<file path="config.mk">
export PLATFORM = ihp-sg13g2
export DESIGN_NAME = back_buffer_clear_arbiter
export DESIGN_NICKNAME = d
export VERILOG_FILES = /design/src/rtl/back_buffer_clear_arbiter.sv
export SDC_FILE = /design/constraint.sdc
export NUM_CORES = 1
export LEC_CHECK = 0
export ABC_AREA = 1
export BUFFER_PORTS_ARGS = -buffer_cell sg13g2_buf_2
export CORE_MARGIN = 20
export CORE_UTILIZATION = 45
export DETAILED_ROUTE_END_ITERATION = 10
export GPL_ROUTABILITY_DRIVEN = 1
export PLACE_DENSITY = 0.75
export SLEW_MARGIN = 10
export SYNTH_ARGS = -nofsm -noshare
export SYNTH_HDL_FRONTEND = slang
export SYNTH_SLANG_ARGS = --single-unit
</file>
<file path="constraint.sdc">
create_clock -name clock -period 1.85 [get_ports clock]
set_input_delay 0.37 -clock clock [delete_from_list [all_inputs] [get_ports clock]]
set_output_delay 0.37 -clock clock [all_outputs]
set_load 0.01 [all_outputs]
</file>
<file path="src/rtl/back_buffer_clear_arbiter.sv">
// Port-B arbiter between the depth comparator and a raster clear sequencer.
// Every buffer switch fills the new back buffer with clear_value before the comparator is granted again.
module back_buffer_clear_arbiter #(
  parameter int H_RES        = 640,
  parameter int V_RES        = 480,
  parameter int CLEAR_ENABLE = 1,
  parameter int PIXEL_W      = 8
) (
  input  logic               clock,
  input  logic               reset,
  input  logic               switch_buffer,
  input  logic [PIXEL_W-1:0] clear_value,
  input  logic [9:0]         dc_address_x,
  input  logic [9:0]         dc_address_y,
  input  logic [PIXEL_W-1:0] dc_write_data,
  input  logic               dc_write_enable,
  output logic [PIXEL_W-1:0] dc_read_data,
  output logic               dc_grant,
  output logic [9:0]         buf_address_x,
  output logic [9:0]         buf_address_y,
  output logic [PIXEL_W-1:0] buf_write_data,
  output logic               buf_write_enable,
  input  logic [PIXEL_W-1:0] buf_read_data,
  output logic               clear_busy,
  output logic               clear_done,
  output logic [15:0]        dropped_writes
);

  if (H_RES < 1 || H_RES > 1024 || V_RES < 1 || V_RES > 1024) begin : g_res_check
    $error("back_buffer_clear_arbiter: H_RES and V_RES must be in 1..1024");
  end

  localparam logic [1:0] IDLE  = 2'd0;
  localparam logic [1:0] CLEAR = 2'd1;
  localparam logic [1:0] DONE  = 2'd2;

  localparam logic [9:0] X_LAST   = 10'(H_RES - 1);
  localparam logic [9:0] Y_LAST   = 10'(V_RES - 1);
  localparam bit         DO_CLEAR = (CLEAR_ENABLE != 0);

  logic [1:0] state;
  logic [9:0] x;
  logic [9:0] y;

  always_ff @(posedge clock or posedge reset) begin
    if (reset) begin
      state <= IDLE;
      x     <= '0;
      y     <= '0;
    end else begin
      case (state)
        IDLE: begin
          if (switch_buffer) begin
            state <= DO_CLEAR ? CLEAR : DONE;
            x     <= '0;
            y     <= '0;
          end
        end
        CLEAR: begin
          // A new switch aborts the running sweep and restarts it from the origin.
          if (switch_buffer) begin
            x <= '0;
            y <= '0;
          end else if (x == X_LAST) begin
            x <= '0;
            if (y == Y_LAST) begin
              y     <= '0;
              state <= DONE;
            end else begin
              y <= y + 10'd1;
            end
          end else begin
            x <= x + 10'd1;
          end
        end
        DONE: begin
          x <= '0;
          y <= '0;
          if (switch_buffer) state <= DO_CLEAR ? CLEAR : DONE;
          else               state <= IDLE;
        end
        default: state <= IDLE;
      endcase
    end
  end

  always_ff @(posedge clock or posedge reset) begin
    if (reset) begin
      dropped_writes <= '0;
    end else if (dc_write_enable && !dc_grant && (dropped_writes != '1)) begin
      dropped_writes <= dropped_writes + 16'd1;
    end
  end

  always_comb begin
    dc_grant     = (state == IDLE);
    clear_busy   = (state == CLEAR);
    clear_done   = (state == DONE);
    dc_read_data = buf_read_data;
  end

  // The comparator path stays on the bus outside CLEAR; only its strobe is gated.
  always_comb begin
    buf_address_x    = dc_address_x;
    buf_address_y    = dc_address_y;
    buf_write_data   = dc_write_data;
    buf_write_enable = dc_write_enable && dc_grant && !reset;
    if (state == CLEAR) begin
      buf_address_x    = x;
      buf_address_y    = y;
      buf_write_data   = clear_value;
      buf_write_enable = 1'b1;
    end
  end

endmodule

</file>
==> qor.yml, run 1 <==
global_route:
  grt_max_degree: 9
  grt-ovfl-total: 0
  track_usage: 0.0649
  antenna_found_initial: 0
  grt_util_metal3: 0.107
  top_usage_layer: "Metal2"
  use_metal2: 0.159
  metal4_usage: 0.000264
  grt_pass1_vias: 2084
  grt_pass1_wl_mm: 12.9
cts:
  root_buffer: "buf_4"
  clock-sinks: 38
  numCtsBuffers: 9
  cts_setup_buffers: 0
  cts_tree: "built"
  clkSlewWorstSetupHoldPaths_ns: 0.04
  cts_hold_buf: 0
  htreeDepth: 3
  clock_latency_ns: 0.22
  clk_path_buf_depth: 2
worst_setup_path:
  critPathKind: "flop to output port"
  cp_max_fo: 7
  critPathArrivalTime_ns: 1.38
  r2r_slack_ns: 0.15
  end_kind: "output port"
  crit_path_start_kind: "flop"
  crit_required_ns: 1.48
timing:
  fanout_violations: 0
  slew-limit-headroom: 0.901
  setup_viol: 0
  worst_slew_pin_slew_ns: 0.248
  slew_viol_final: 0
  skew_ns: 0.00405
  max_freq_mhz: 571
  min_period_over_period: 0.946
  finalSetupTns_ns: 0
  period_needed_ns: 1.75
  hold_viol: 0
synth:
  ys_warn_count: 1
  synth.ff_latch_count: 38
  synth_nets: 332
  syn_area_mm2: 0.00402
  syn_inst: 284
  avgSynthCellArea_um2: 14.2
  synth_xor_area_frac: 0.0433
  synth_compound_area_frac: 0.122
  synth_simple_gate_area_share: 0.237
  synth_comb_area_leader: "simple AND/OR/NAND/NOR gates"
  synthMuxAreaShare: 0.0451
  ys.flop_type: "dfrbpq_1"
  ys_types: 23
  synth_seq_area_share: 0.463
min_path:
  hp-class: "flop to flop"
cells_and_area:
  layout.nets: 438
  syn2layout_area_growth_pct: 23.8
  antennaDiodeCount: 0
  final_cell_mix: "buf_2, nor2_1, inv_1"
  drive_above_1_share: 0.264
  final_common_cell: "buf_2"
floorplan:
  die_x_um: 135
  start_util: 0.471
  fp.dieH_um: 135
  dieArea_mm2: 0.0181
  coreArea_mm2: 0.00853
  io_pins: 104
  rows: 24
  tapCellCount: 0
route:
  routed_wl_mm: 8.53
  drt-initial-drc-count: 83
  vias_per_cell: 5.32
  drc: 0
  wire_per_inst_um: 21.9
  num_vias: 2076
  first_pass_iters: 4
  ant_nets: 0
outcome:
  status: "completed"
job:
  cap_viol_max_count: 0
placement:
  hpwl_mm: 7.11
  io_buffer_count: 87
  place.gp.congestion: 0.589
power:
  p_per_area_mw_per_mm2: 357
  fin_total_pwr_mw: 1.78
  peakVddDrop_mv: 3.53
  cellLeakagePower_nw: 248
[kinds of logic (layout without fill, tap and decap cells)]
| kind of cell | Yosys count | count (layout) |
|---|---|---|
| mux | 10 | 10 |
| simple gates | 115 | 115 |
| xor+xnor | 12 | 12 |
| compound gates | 54 | 54 |
| flops | 38 | 38 |
| buf+inv | 55 | 161 |
[cell type report]
type	count	area [um^2]
inverter	40	220
clock inverter	2	10.9
multi-input combinational	191	1800
sequential	38	1860
clock buffer	9	131
timing repair buffer	110	958
fill	471	3550
[sequential cells by signal (all words and copies together) (netlist names)]
register        flops
state               2
x                  10
dropped_writes     16
y                  10
[Yosys cell counts, types with 3 or more instances]
cell      number  area [um^2]
nor2_1        43          312
inv_1         39          212
dfrbpq_1      38         1860
a21oi_1       31          281
nand2_1       29          210
o21ai_1       22          200
buf_1         13         94.3
nor3_1        12          109
mux2_1        10          181
nand3_1       10         90.7
xnor2_1       10          145
nor2b_1        4         36.3
nor4_1         4         43.5
nand2b_1       3         27.2
nor3_2         3         49.0
[report_power, final]
group | internal, mW | switching (mW)
clock | 0.181 | 0.178
sequential | 1.17 | 0.0405
combinational | 0.104 | 0.102
total | 1.46 | 0.320
[path summary, 6_finish.rpt]
path | depth (start not counted) | from | to
worst max-delay path | 7 | state[0]$_DFFE_PP0P_ | buf_write_data[3]
worst min-delay path | 2 | y[1]$_DFFE_PP0P_ | y[1]$_DFFE_PP0P_
worst max register to register | 10 | dropped_writes[0]$_DFFE_PP0P_ | dropped_writes[14]$_DFFE_PP0P_
worst min register to register | 2 | y[1]$_DFFE_PP0P_ | y[1]$_DFFE_PP0P_
max in group asynchronous | 4 | reset | x[3]$_DFFE_PP0P_
min in group asynchronous | 2 | reset | dropped_writes[8]$_DFFE_PP0P_
[stage by stage]
step                      instance area [um^2]  std cells  hold slack (ns)  setup WS (ns)  utilization
after floorplan                           4020        284            0.264          0.281            -
after global placement                    4840        379            0.276          0.227        0.567
after detailed placement                  4840        379            0.284          0.182        0.567
after CTS                                 4980        390            0.296         0.0435        0.583
after global routing                      4980        390            0.318        -0.0224        0.584
final                                     4980        390            0.295         0.0998        0.584
[per-layer routing]
metal / vias to the layer above / part of all wire / wire length, um
Metal2: 893 / 0.53 / 4540
Metal3: 20 / 0.46 / 3920
Metal4: 0 / 0.0079 / 67
Metal5: - / 0 / 0
Metal1: 1163 / - / -
[worst max-delay path, cell delays in order (launching register included)]
cell and delay (ns):
dfrbpq_1 0.20, inv_1 0.08, nor2_1 0.10, buf_2 0.15, buf_1 0.16, buf_1 0.18
mux2_1 0.19, buf_2 0.09
[repair_timing]
| action | 4_1_cts | 5_1_grt |
|---|---|---|
| endpoints found under the hold margin | 0 | 0 |
| gates resized for setup | 0 | 1 |
| setup endpoints to repair | 0 | 6 |
No activity file was read; power rests on OpenSTA's default activity.
==> run 2: changes to the inputs <==
--- a/config.mk
+++ b/config.mk
@@ -12,6 +12,7 @@
 export DETAILED_ROUTE_END_ITERATION = 10
 export GPL_ROUTABILITY_DRIVEN = 1
 export PLACE_DENSITY = 0.75
+export SETUP_SLACK_MARGIN = 0.1
 export SLEW_MARGIN = 10
 export SYNTH_ARGS = -nofsm -noshare
 export SYNTH_HDL_FRONTEND = slang
==> constraint.sdc (replaced) <==
create_clock -name clock -period 1.85 [get_ports clock]
set_input_delay 0.37 -clock clock [delete_from_list [all_inputs] [get_ports clock]]
set_output_delay 0.37 -clock clock [all_outputs]
set_load 0.02 [all_outputs]
==> run 2 against run 1 <==
Compared with the run above:
- via count grew 2.1%
- hold slack gained 0.0073 ns
- largest cell class unchanged
- highest routed layer unchanged
- clock skew grew 0.00072 ns
- sequential power is essentially flat
- critical endpoint is now dropped_writes[14]$_DFFE_PP0P_
- non-clock buffer count grew 4
- final area grew 1.1%
- flip-flop and latch count is the same
- routed wire length grew 4.5%
- count of clock-buffer cells in the layout is the same
- clock power grew 2%
- register-to-register slack gained 0.05 ns
- maximum frequency grew 5.8%
==> qor.yml, run 2 (synthesis gave the netlist of run 1 again) <==
cells_and_area:
  final_common_cell: "buf_2"
  final_cell_mix: "buf_2, nor2_1, inv_1"
  multi_input_area_mm2: 0.00181
  nFillCells: 485
  layout.nets: 442
  drive_above_1_share: 0.279
  antennaDiodeCount: 0
  layout.cells.non_filler: 394
  largest-register: "dropped_writes"
  final-seq-area_mm2: 0.00186
  syn2layout_area_growth_pct: 25.2
  fin_util: 0.590
  reg.largest.list: "dropped_writes x16, x x10, y x10"
  largest_register_ffs: 16
cts:
  clock_latency_ns: 0.22
  numCtsBuffers: 9
  cts_tree: "built"
  root_buffer: "buf_4"
  clk_path_buf_depth: 2
  htreeDepth: 3
  clkSlewWorstSetupHoldPaths_ns: 0.04
  clock-sinks: 38
worst_setup_path:
  end_kind: "flop"
  crit_path_start_kind: "flop"
  cp_cell_sequence: "nand2_2, nor3_2, nand4_1, buf_2, nor3_2, nand3_1, buf_1, nor3_2, nand3_1, nor3_1, nor2b_1"
  cpMostUsedCell: "nor3_2"
  slowest_stage: "dfrbpq_1"
  critPathArrivalTime_ns: 1.76
  critPathKind: "flop to flop"
  cp_slowest_stage_delay_ns: 0.23
  r2r_slack_ns: 0.20
  cp_max_fo: 4
  crit_required_ns: 1.96
floorplan:
  io_pins: 104
  fp.dieH_um: 135
  rows: 24
  coreArea_mm2: 0.00853
  tapCellCount: 0
  start_util: 0.471
  dieArea_mm2: 0.0181
  die_x_um: 135
timing:
  period_needed_ns: 1.65
  slew-limit-headroom: 0.864
  rsz0062_at_grt: "true"
  fanout_violations: 0
  skew_ns: 0.00477
  min_period_over_period: 0.894
  setup_viol: 0
  max_freq_mhz: 604
  finalSetupTns_ns: 0
  slew_viol_final: 0
  hold_viol: 0
  worst_slew_pin_slew_ns: 0.340
placement:
  hpwl_mm: 7.29
  io_buffer_count: 87
  placed_cells: 378
  place.gp.congestion: 0.585
outcome:
  status: "completed"
route:
  metal3_wirelength_mm: 3.98
  routed_wl_mm: 8.92
  wire_per_inst_um: 22.6
  vias_per_cell: 5.38
  wl_metal4_um: 146
  num_vias: 2119
  drc: 0
  route.layer.metal2.wl_mm: 4.79
  drt-initial-drc-count: 110
  first_pass_iters: 4
  ant_nets: 0
global_route:
  grt-ovfl-total: 0
  track_usage: 0.0681
  grt_pass1_vias: 2104
  antenna_found_initial: 0
  grt_pass1_wl_mm: 13.4
  grt_max_degree: 9
power:
  peakVddDrop_mv: 2.67
  cellLeakagePower_nw: 243
  p_per_area_mw_per_mm2: 359
  fin_total_pwr_mw: 1.81
job:
  cap_viol_max_count: 0
min_path:
  hp-class: "flop to flop"
-- run 2: timing repair --
| item | 4_1_cts | 5_1_grt |
|---|---|---|
| hold buffers | 0 | 0 |
| cloned | 0 | 0 |
| setup endpoints to repair | 10 | 33 |
| pin swaps | 0 | 1 |
| setup buffers | 0 | 5 |
| resized for setup | 2 | 7 |
-- run 2: per-stage QoR --
| step | hold slack, ns | cell area (um^2) | setup slack, ns |
|---|---|---|---|
| 2_1_floorplan | 0.264 | 4020 | 0.217 |
| 3_3_place_gp | 0.277 | 4830 | 0.223 |
| 3_5_place_dp | 0.295 | 4830 | 0.171 |
| 4_1_cts | 0.307 | 4980 | 0.112 |
| 5_1_grt | 0.315 | 5040 | 0.0650 |
| 6_report | 0.302 | 5040 | 0.196 |
-- run 2: layer usage --
| metal | up-vias | share of wire | global-route usage |
|---|---|---|---|
| Metal5 | - | 0 | 0 |
| Metal3 | 24 | 0.45 | 0.106 |
| Metal1 | 1167 | - | - |
| Metal2 | 928 | 0.54 | 0.175 |
| Metal4 | 0 | 0.016 | 0.000264 |
-- run 2: area by class of cell --
| cell class | count | share of cell area |
|---|---|---|
| timing repair buffer | 114 | 0.200 |
| clock inverter | 2 | 0.00216 |
| multi-input combinational | 191 | 0.358 |
| clock buffer | 9 | 0.0259 |
| inverter | 40 | 0.0436 |
| sequential | 38 | 0.370 |
-- run 2: path summary, 6_finish.rpt --
path | startpoint | to | cells after the start
max | dropped_writes[0]$_DFFE_PP0P_ | dropped_writes[14]$_DFFE_PP0P_ | 11
min | x[2]$_DFFE_PP0P_ | x[2]$_DFFE_PP0P_ | 2
max reg2reg | dropped_writes[0]$_DFFE_PP0P_ | dropped_writes[14]$_DFFE_PP0P_ | 11
min reg2reg | x[2]$_DFFE_PP0P_ | x[2]$_DFFE_PP0P_ | 2
max in group asynchronous | reset | x[3]$_DFFE_PP0P_ | 4
min in group asynchronous | reset | dropped_writes[8]$_DFFE_PP0P_ | 2
-- run 2: critical path: cells and delay by family (launching register included) --
kind | cells | cell delay (ns)
flip-flops | 1 | 0.23
buffers and inverters | 2 | 0.24
AND/OR/NAND/NOR | 9 | 1.08
-- run 2: power by group --
part           internal [mW]  total (mW)  switching, mW
Clock                  0.181       0.367          0.186
Combinational          0.105       0.231          0.126
Sequential              1.17        1.21         0.0401
Total                   1.46        1.81          0.352
==> run 3: changes to the inputs <==
--- a/config.mk
+++ b/config.mk
@@ -12,7 +12,7 @@
 export DETAILED_ROUTE_END_ITERATION = 10
 export GPL_ROUTABILITY_DRIVEN = 1
 export PLACE_DENSITY = 0.75
-export SETUP_SLACK_MARGIN = 0.1
+export SETUP_SLACK_MARGIN = 0.3
 export SLEW_MARGIN = 10
 export SYNTH_ARGS = -nofsm -noshare
 export SYNTH_HDL_FRONTEND = slang
==> run 3 against run 2 <==
Compared with the run above:
- cell count rose by 2.8%
- final area rose by 5.1%
- register-to-register slack better by 0.14 ns
- critical path type unchanged
- largest power group unchanged
==> qor.yml, run 3 (synthesis gave the netlist of run 1 again) <==
outcome:
  status: "completed"
global_route:
  grt_pass1_vias: 2081
  grt_pass1_wl_mm: 13.3
  grt_max_degree: 9
  track_usage: 0.0673
  grt-ovfl-total: 0
  antenna_found_initial: 0
cts:
  cts_tree: "built"
  root_buffer: "buf_4"
  clock-sinks: 38
  numCtsBuffers: 9
  htreeDepth: 3
  clkSlewWorstSetupHoldPaths_ns: 0.04
  cts_hold_buf: 0
  clock_latency_ns: 0.22
  clk_path_buf_depth: 2
cells_and_area:
  largest_register_ffs: 16
  reg.largest.list: "dropped_writes x16, x x10, y x10"
  drive_above_1_share: 0.321
  final_cell_mix: "buf_2, nor2_1, inv_1"
  layout.nets: 449
  final_common_cell: "buf_2"
  final-seq-area_mm2: 0.00187
  multi_input_area_mm2: 0.00185
  fin_util: 0.620
  antennaDiodeCount: 0
  largest-register: "dropped_writes"
  nFillCells: 464
  syn2layout_area_growth_pct: 31.6
floorplan:
  coreArea_mm2: 0.00853
  rows: 24
  die_x_um: 135
  dieArea_mm2: 0.0181
  tapCellCount: 0
  fp.dieH_um: 135
  io_pins: 104
  start_util: 0.471
worst_setup_path:
  slowest_stage: "dfrbpq_2"
  crit_required_ns: 1.96
  critPathArrivalTime_ns: 1.62
  cp_slowest_stage_delay_ns: 0.21
  path_buf_inv: 1
  cp_cell_sequence: "nand2_2, nor3_2, nand4_1, nor3_2, nand3_1, buf_2, nor3_2, nand3_1, nor3_1, nor2b_1"
  cpMostUsedCell: "nor3_2"
  rr_worst_depth: 10
  crit_path_start_kind: "flop"
  end_kind: "flop"
  cp_max_fo: 4
  r2r-start: "dropped_writes[1]$_DFFE_PP0P_"
  worstReg2RegEnd: "dropped_writes[14]$_DFFE_PP0P_"
  r2r_slack_ns: 0.34
  critPathKind: "flop to flop"
  path_delay_family: "simple AND/OR/NAND/NOR gates"
timing:
  slew_viol_final: 0
  period_needed_ns: 1.51
  rsz0062_at_grt: "true"
  max_freq_mhz: 661
  hold_viol: 0
  min_period_over_period: 0.818
  setup_viol: 0
  skew_ns: 0.00720
  finalSetupTns_ns: 0
  worst_slew_pin_slew_ns: 0.254
  slew-limit-headroom: 0.899
  finalHoldWorstSlack_ns: 0.295
  fanout_violations: 0
min_path:
  hold_end: "y[1]$_DFFE_PP0P_"
  hp-class: "flop to flop"
  min-delay-start: "y[1]$_DFFE_PP0P_"
  holdPathStages: 2
route:
  drc: 0
  first_pass_iters: 4
  vias_per_cell: 5.40
  drt-initial-drc-count: 99
  routed_wl_mm: 9.10
  ant_nets: 0
  num_vias: 2189
  wire_per_inst_um: 22.5
job:
  cap_viol_max_count: 0
placement:
  place.gp.congestion: 0.577
  io_buffer_count: 87
  hpwl_mm: 7.25
power:
  cellLeakagePower_nw: 233
  p_per_area_mw_per_mm2: 356
  peakVddDrop_mv: 3.45
==> run 3: power breakdown <==
| part | internal, mW | switching [mW] |
|---|---|---|
| Combinational | 0.127 | 0.141 |
| Sequential | 1.18 | 0.0385 |
| Clock | 0.206 | 0.195 |
==> run 3: worst max-delay path by stage <==
stage	from	to	slack (ns)	depth (start not counted)
floorplan	dropped_writes[3]$_DFFE_PP0P_	dropped_writes[4]$_DFFE_PP0P_	0.31	11
global placement	switch_buffer	y[2]$_DFFE_PP0P_	0.23	10
detailed placement	x[0]$_DFFE_PP0P_	y[3]$_DFFE_PP0P_	0.17	8
CTS	state[0]$_DFFE_PP0P_	buf_address_x[2]	0.30	8
global route	dropped_writes[1]$_DFFE_PP0P_	dropped_writes[8]$_DFFE_PP0P_	0.20	11
finish	dropped_writes[1]$_DFFE_PP0P_	dropped_writes[14]$_DFFE_PP0P_	0.34	10
==> run 3: repair_timing <==
action	4_1_cts	5_1_grt
setup endpoints to repair	49	40
resized for setup	16	21
pin swaps	2	4
setup buffers	4	10
==> run 3: worst register-to-register path, stage delays in order (launching register included) <==
cell	delay, ns
dfrbpq_2	0.21
nand2_2	0.07
nor3_2	0.15
nand4_1	0.20
nor3_2	0.11
nand3_1	0.12
buf_2	0.11
nor3_2	0.10
nand3_1	0.17
nor3_1	0.12
nor2b_1	0.05
==> run 3: layer usage <==
layer / global-route usage / wire, um / up-vias
Metal3: 0.105 / 4000 / 40
Metal1: - / - / 1185
Metal4: 0 / 321 / 3
Metal5: 0 / 20 / -
Metal2: 0.173 / 4760 / 961
==> run 3: cell type report <==
type                            count  area share
Clock buffer                       13      0.0302
Clock inverter                      2     0.00206
Inverter                           40      0.0429
Multi-Input combinational cell    191       0.350
Sequential cell                    38       0.353
Timing Repair Buffer              121       0.221
==> run 3: stage by stage <==
step	cell area (um^2)	std cells	power [mW]	setup WS [ns]
after floorplan	4030	284	1.37	0.309
after global placement	4820	376	1.46	0.234
after detailed placement	4820	376	1.46	0.170
after CTS	5100	395	1.87	0.302
after global routing	5290	405	1.96	0.199
final	5290	405	1.88	0.337
